$ cat src/rtl/cpu_pkg.sv
// Shared CPU definitions: RAM geometry, byte order, store request format and
// process-block offsets used by task-switch register saves.
package cpu_pkg;

    localparam int RAM_ADDR_W = 10;

    // Big-endian byte order: data[31:24] is byte 0 and lands at the lowest address.
    localparam int BYTE0_HI = 31;

    localparam int ADDRESS_PC    = 0;
    localparam int ADDRESS_REG   = 4;
    localparam int ADDRESS_FLAGS = 36;
    localparam int ADDRESS_SP    = 40;

    typedef struct packed {
        logic [RAM_ADDR_W-1:0] addr;
        logic [31:0]           data;
        logic [2:0]            len;
    } store_req_t;

    typedef enum logic {
        ST_IDLE,
        ST_WRITE
    } store_state_e;

    function automatic logic len_legal(input logic [2:0] len);
        return (len >= 3'd1) && (len <= 3'd4);
    endfunction

endpackage

$ cat src/rtl/ram_store_unit_if.sv
// Store request valid/ready bus between the decoder/execute side and the store unit.
interface ram_store_unit_if #(
    parameter int ADDR_W = 10
);
    logic              req_valid;
    logic              req_ready;
    logic [ADDR_W-1:0] req_addr;
    logic [31:0]       req_data;
    logic [2:0]        req_len;

    modport master (output req_valid, req_addr, req_data, req_len, input  req_ready);
    modport slave  (input  req_valid, req_addr, req_data, req_len, output req_ready);
endinterface

$ cat src/rtl/store_req_fifo.sv
// Synchronous request FIFO with occupancy count; read data is the current head.
module store_req_fifo
    import cpu_pkg::*;
#(
    parameter int DEPTH = 2
) (
    input  logic                     clka,
    input  logic                     rst,
    input  logic                     push_i,
    input  store_req_t               wdata_i,
    input  logic                     pop_i,
    output store_req_t               rdata_o,
    output logic [$clog2(DEPTH):0]   count_o,
    output logic                     full_o,
    output logic                     empty_o
);
    localparam int PW = $clog2(DEPTH);
    localparam int CW = PW + 1;

    store_req_t      mem [DEPTH];
    logic [PW-1:0]   wr_ptr_q;
    logic [PW-1:0]   rd_ptr_q;
    logic [CW-1:0]   count_q;

    // Pointers are log2(DEPTH) wide so they wrap without explicit compare.
    always_ff @(posedge clka or posedge rst) begin
        if (rst) begin
            wr_ptr_q <= '0;
            rd_ptr_q <= '0;
            count_q  <= '0;
        end else begin
            if (push_i) wr_ptr_q <= wr_ptr_q + PW'(1);
            if (pop_i)  rd_ptr_q <= rd_ptr_q + PW'(1);
            count_q <= count_q + CW'(push_i) - CW'(pop_i);
        end
    end

    always_ff @(posedge clka) begin
        if (push_i) mem[wr_ptr_q] <= wdata_i;
    end

    assign rdata_o = mem[rd_ptr_q];
    assign count_o = count_q;
    assign full_o  = (count_q == CW'(DEPTH));
    assign empty_o = (count_q == '0);

endmodule

$ cat src/rtl/ram_store_unit.sv
// Port-A write engine: queues 1..4 byte store requests and writes one byte per clka.
module ram_store_unit
    import cpu_pkg::*;
#(
    parameter int ADDR_W = RAM_ADDR_W,
    parameter int DEPTH  = 2
) (
    input  logic              clka,
    input  logic              rst,
    ram_store_unit_if.slave   req,
    output logic              ena,
    output logic              wea,
    output logic [ADDR_W-1:0] addra,
    output logic [7:0]        dia,
    output logic              busy,
    output logic              done,
    output logic              err
);
    localparam int CW = $clog2(DEPTH) + 1;

    store_state_e      state_q;
    logic [ADDR_W-1:0] cur_addr_q;
    logic [31:0]       cur_data_q;
    logic [2:0]        rem_q;
    logic              ena_q, wea_q, done_q, err_q, busy_q;
    logic [ADDR_W-1:0] addra_q;
    logic [7:0]        dia_q;

    store_req_t      wr_req, head;
    logic [CW-1:0]   count;
    logic            full, empty;
    logic            accept, push, pop, last_byte, write_d;
    logic [CW-1:0]   count_d;

    assign req.req_ready = !full;
    assign accept        = req.req_valid && !full;
    assign push          = accept && len_legal(req.req_len);
    assign last_byte     = (state_q == ST_WRITE) && (rem_q == 3'd1);
    assign pop           = !empty && ((state_q == ST_IDLE) || last_byte);

    always_comb begin
        wr_req      = '0;
        wr_req.addr = RAM_ADDR_W'(req.req_addr);
        wr_req.data = req.req_data;
        wr_req.len  = req.req_len;
    end

    store_req_fifo #(.DEPTH(DEPTH)) u_fifo (
        .clka    (clka),
        .rst     (rst),
        .push_i  (push),
        .wdata_i (wr_req),
        .pop_i   (pop),
        .rdata_o (head),
        .count_o (count),
        .full_o  (full),
        .empty_o (empty)
    );

    // busy is registered from next-cycle occupancy and next engine state.
    always_comb begin
        count_d = count + CW'(push) - CW'(pop);
        write_d = (state_q == ST_IDLE) ? !empty : !(last_byte && empty);
    end

    always_ff @(posedge clka or posedge rst) begin
        if (rst) begin
            state_q    <= ST_IDLE;
            cur_addr_q <= '0;
            cur_data_q <= '0;
            rem_q      <= '0;
            ena_q      <= 1'b0;
            wea_q      <= 1'b0;
            addra_q    <= '0;
            dia_q      <= '0;
            done_q     <= 1'b0;
            err_q      <= 1'b0;
            busy_q     <= 1'b0;
        end else begin
            err_q  <= accept && !len_legal(req.req_len);
            busy_q <= (count_d != '0) || write_d;
            done_q <= 1'b0;
            case (state_q)
                ST_IDLE: begin
                    ena_q <= 1'b0;
                    wea_q <= 1'b0;
                    if (!empty) state_q <= ST_WRITE;
                end
                ST_WRITE: begin
                    ena_q      <= 1'b1;
                    wea_q      <= 1'b1;
                    addra_q    <= cur_addr_q;
                    dia_q      <= cur_data_q[BYTE0_HI -: 8];
                    cur_data_q <= {cur_data_q[23:0], 8'h00};
                    cur_addr_q <= cur_addr_q + ADDR_W'(1);
                    rem_q      <= rem_q - 3'd1;
                    if (rem_q == 3'd1) begin
                        done_q <= 1'b1;
                        if (empty) state_q <= ST_IDLE;
                    end
                end
                default: state_q <= ST_IDLE;
            endcase
            // A pop overrides the shift/increment above so the next request starts seamlessly.
            if (pop) begin
                cur_addr_q <= ADDR_W'(head.addr);
                cur_data_q <= head.data;
                rem_q      <= head.len;
            end
        end
    end

    assign ena   = ena_q;
    assign wea   = wea_q;
    assign addra = addra_q;
    assign dia   = dia_q;
    assign done  = done_q;
    assign err   = err_q;
    assign busy  = busy_q;

endmodule

$ cat src/flat_wrapper.sv
// flat-port wrapper written by rule: the top's interface ports become plain ports
module ram_store_unit_flat import cpu_pkg::*;
#(
    parameter int ADDR_W = RAM_ADDR_W,
    parameter int DEPTH  = 2
)
  (clka, rst, ena, wea, addra, dia, busy, done, err, req_req_valid, req_req_addr, req_req_data, req_req_len, req_req_ready);
  ram_store_unit_if #(.ADDR_W(ADDR_W)) req_i ();
  input  logic clka;
  input  logic rst;
  output logic ena;
  output logic wea;
  output logic [ADDR_W-1:0] addra;
  output logic [7:0] dia;
  output logic busy;
  output logic done;
  output logic err;
  input wire logic [$bits(req_i.req_valid)-1:0] req_req_valid;
  input wire logic [$bits(req_i.req_addr)-1:0] req_req_addr;
  input wire logic [$bits(req_i.req_data)-1:0] req_req_data;
  input wire logic [$bits(req_i.req_len)-1:0] req_req_len;
  output wire logic [$bits(req_i.req_ready)-1:0] req_req_ready;
  assign req_i.req_valid = req_req_valid;
  assign req_i.req_addr = req_req_addr;
  assign req_i.req_data = req_req_data;
  assign req_i.req_len = req_req_len;
  assign req_req_ready = req_i.req_ready;
  ram_store_unit #(.ADDR_W(ADDR_W), .DEPTH(DEPTH)) u_core (.clka(clka), .rst(rst), .req(req_i), .ena(ena), .wea(wea), .addra(addra), .dia(dia), .busy(busy), .done(done), .err(err));
endmodule
$ cat config.mk
export PLATFORM = asap7
export DESIGN_NAME = ram_store_unit_flat
export DESIGN_NICKNAME = d
export VERILOG_FILES = /design/src/rtl/cpu_pkg.sv /design/src/rtl/ram_store_unit_if.sv /design/src/rtl/store_req_fifo.sv /design/src/rtl/ram_store_unit.sv /design/src/flat_wrapper.sv
export SDC_FILE = /design/constraint.sdc
export NUM_CORES = 1
export LEC_CHECK = 0
export BUFFER_PORTS_ARGS = -buffer_cell BUFx2_ASAP7_75t_R
export CELL_PAD_IN_SITES_DETAIL_PLACEMENT = 1
export CELL_PAD_IN_SITES_GLOBAL_PLACEMENT = 1
export CORE_ASPECT_RATIO = 0.6
export CORE_MARGIN = 1.5
export CORE_UTILIZATION = 45
export CORNER = TC
export DETAILED_ROUTE_END_ITERATION = 12
export MAX_ROUTING_LAYER = M5
export PLACE_DENSITY = 0.78
export SYNTH_ARGS = -nofsm -noshare
export SYNTH_HDL_FRONTEND = slang
export SYNTH_SLANG_ARGS = --single-unit
$ cat constraint.sdc
# times in ps, capacitances in fF
create_clock -name clka -period 339 [get_ports clka]
set_input_delay 67.8 -clock clka [delete_from_list [all_inputs] [get_ports clka]]
set_output_delay 67.8 -clock clka [all_outputs]
set_load 1 [all_outputs]
==> impl_metrics.yaml <==
timing:
  slew_headroom_pct: 56.5
  slew_violations: 0
  max_freq_mhz: 3140
  worst_pin_slew_ps: 139
  fin_tns_setup_ps: 0
  fin_skew_ps: 5.54
  finalCritPeriodShare_pct: 93.8
  setup_viol: 0
  whs_ps: 5.42
  fin_crit_ps: 318
  worst_slack_ps: 21.0
  finalHoldViolCount: 0
  rsz0062_at_grt: "false"
layout:
  insertedDiodeCount: 0
  fin_util_pct: 53.2
  final_area_um2: 121
  synthToLayoutAreaGrowth_pct: 16.5
  nets: 920
  drive_above_1_share_pct: 32.3
grt:
  grt_pass1_wl_mm: 3.28
  grt_overflow: 0
  grt_start_max_net_pins: 73
  first_global_vias: 6397
  grt_usage_pct: 10.0
run:
  cap_violations: 0
clock_network:
  cts_sinks: 162
  clk_path_buf_depth: 2
  clk_pin_slew_ps: 18
  clkLatencyLatePin_ps: 86
  numCtsBuffers: 17
  cts_resized: 0
  cts_root_buf: "BUFx4"
  cts_tree: "built"
  htree_levels: 4
  ctsHoldBuffers: 1
  postCtsSetupRepairBufs: 0
placed_design:
  placed_area_um2: 113
  dp_slack_ps: 43.7
  dp_hpwl_mm: 1.48
  io_buffers: 71
  gp_congestion: 0.618
logic_synthesis:
  syn-instance-count: 718
  synthTopCellsByArea: "DFFASRHQNx1, DFFHQNx1, AO21x1"
  synth_top_area_share_pct: 26.3
  synth_cell_types: 29
  yosys_register_bits: 162
  synth.yosys.seq_area_share_pct: 51.5
  synth_largest_area_cell: "DFFASRHQNx1"
  synth_area_um2: 104
  synth_area_per_cell_um2: 0.145
  yosys_warnings: 1
min_path:
  worstHoldEndpoint: "u_core.u_fifo.mem[1][24]"
  hold_start: "req_req_data[21]"
  hold_path_depth: 2
  hold_path.class: "primary input to register"
critical_path:
  ff2ff_setup_slack_ps: 21
  ff2ff_path_depth: 6
  r2r-start: "u_core.u_fifo.count_o[0]"
  cp_max_fo: 72
  start_kind: "register"
  end_kind: "register"
  arrival_ps: 395
  crit_start: "u_core.u_fifo.count_o[0]"
  worstSetupPathType: "register to register"
  crit_required_ps: 416
  r2r-end: "u_core.u_fifo.mem[0][27]"
floorplanning:
  rows: 43
  start_util_pct: 45.7
  die_y_um: 14.8
  die_area_um2: 334
  core_area_um2: 228
  ios: 72
  die_w_um: 22.6
routing:
  dr_total_vias: 6716
  ant_nets: 0
  wl_m3_um: 957
  route.detailed.drc: 0
  drtPass1Iterations: 4
  dr.first_iter.drc_count: 152
  drt-wirelength-per-cell_um: 2.13
  wl_mm: 2.06
  m2Wirelength_um: 902
  m4WireLength_um: 144
  viasPerCell: 6.92
outcome:
  status: "complete, no violations"
power_and_ir_drop:
  p_leak_nw: 90.6
  pwr-share-clk_pct: 18.5
  comb_power_share_pct: 42.0
  powerDensity_mw_per_mm2: 25300
  cell_internal_pwr_w: 0.00204
  seq_power_share_pct: 39.5
  p_sw_w: 0.00102
  p_sw_share_pct: 33.4
  ir_drop_mv: 8.72
[cells by family after synthesis]
logic type | after synthesis | share of synthesized area, %
flip-flops | 162 | 51.5
AO/OA/AOI/OAI | 242 | 23.6
XOR/XNOR | 7 | 1.08
AND/OR/NAND/NOR | 217 | 18.4
buffers and inverters | 89 | 5.36
other | 1 | 0.0421
[worst max-delay path: stages (launching register included)]
cell and delay (ps):
DFFASRHQNx1 82, INVx1 31, OA21x2 31, AND3x1 37
BUFx24 35, NOR2x1 26, AO21x1 27
[cell usage in the layout (no fill, tap or decap), types with 11 or more instances in the layout]
cell         instances
DFFHQNx1            90
AOI21x1             28
TIEHIx1             72
OA211x2             30
OA21x2              22
INVx1               34
NOR2x1              94
AO21x1             134
BUFx10              18
AND2x2              44
BUFx2               95
OR2x2               31
OAI21x1             11
NAND2x1             30
DFFASRHQNx1         72
BUFx3               17
[state kept, by name (all words and copies together) (netlist names)]
signal,flops
u_core.u_fifo.mem,90
u_core.err,1
u_core.addra,10
u_core.u_fifo.rd_ptr_q,1
u_core.rem_q,3
u_core.ena,1
u_core.done,1
u_core.u_fifo.wr_ptr_q,1
u_core.busy,1
u_core.u_fifo.count_o,2
u_core.cur_data_q,32
u_core.state_q,1
u_core.cur_addr_q,10
u_core.dia,8
[cell type report]
type                            instances  area [um2]
Clock buffer                           22        5.00
Tap cell                               86        2.51
Tie cell                               72        3.15
Inverter                               36        1.60
Clock inverter                         10        1.01
Fill cell                            1490         107
Timing Repair Buffer                  117        9.49
Multi-Input combinational cell        466        44.7
Sequential cell                       162        53.5
[worst max path at each step]
| stage | cells past startpoint | slack (ps) | to |
|---|---|---|---|
| floorplan | 7 | 57 | u_core.cur_data_q[10] |
| detailed placement | 4 | 44 | u_core.rem_q[0] |
| global placement | 4 | 51 | u_core.rem_q[0] |
| finish | 6 | 21 | u_core.u_fifo.mem[0][27] |
| global route | 3 | 10 | req_req_ready |
| CTS | 3 | 20 | req_req_ready |
[synthesized netlist by cell type, drive strengths merged]
cell and instances:
AO21 135, OA21 22, AO221 3, BUF 53
AOI221 1, OR4 2, OR3 4, AOI21 28
OAI21 11, OAI22 8, AND4 1, AND5 1
AOI211 1, OR5 1, AOI22 3, TIEHI 1
OA211 30, NAND2 30, AND2 44, AND3 9
OR2 31, XNOR2 7, NOR2 94, DFFASRHQN 72
INV 36, DFFHQN 90
[layer usage]
layer / track usage (%) / vias up / part of all wire, %
M1: - / 2628 / -
M2: 18.9 / 3734 / 44
M3: 14.4 / 300 / 46
M4: 1.98 / 54 / 7.0
M5: 2.49 / 0 / 2.9
M6: - / 0 / 0
M7: - / - / 0
[power by group through the flow]
stage | logic (W) | clock network (W) | registers, W
2_1_floorplan | 0.00113 | 0 | 0.00120
3_3_place_gp | 0.00126 | 0 | 0.00122
3_5_place_dp | 0.00128 | 0 | 0.00123
4_1_cts | 0.00129 | 0.000571 | 0.00121
5_1_grt | 0.00136 | 0.000589 | 0.00123
6_report | 0.00128 | 0.000565 | 0.00121
[through the flow]
step / instances / power [W]
finish: 971 / 0.00306
global route: 971 / 0.00317
CTS: 948 / 0.00307
detailed placement: 915 / 0.00251
global placement: 915 / 0.00248
floorplan: 789 / 0.00232
(Power assumes the default switching activity.)
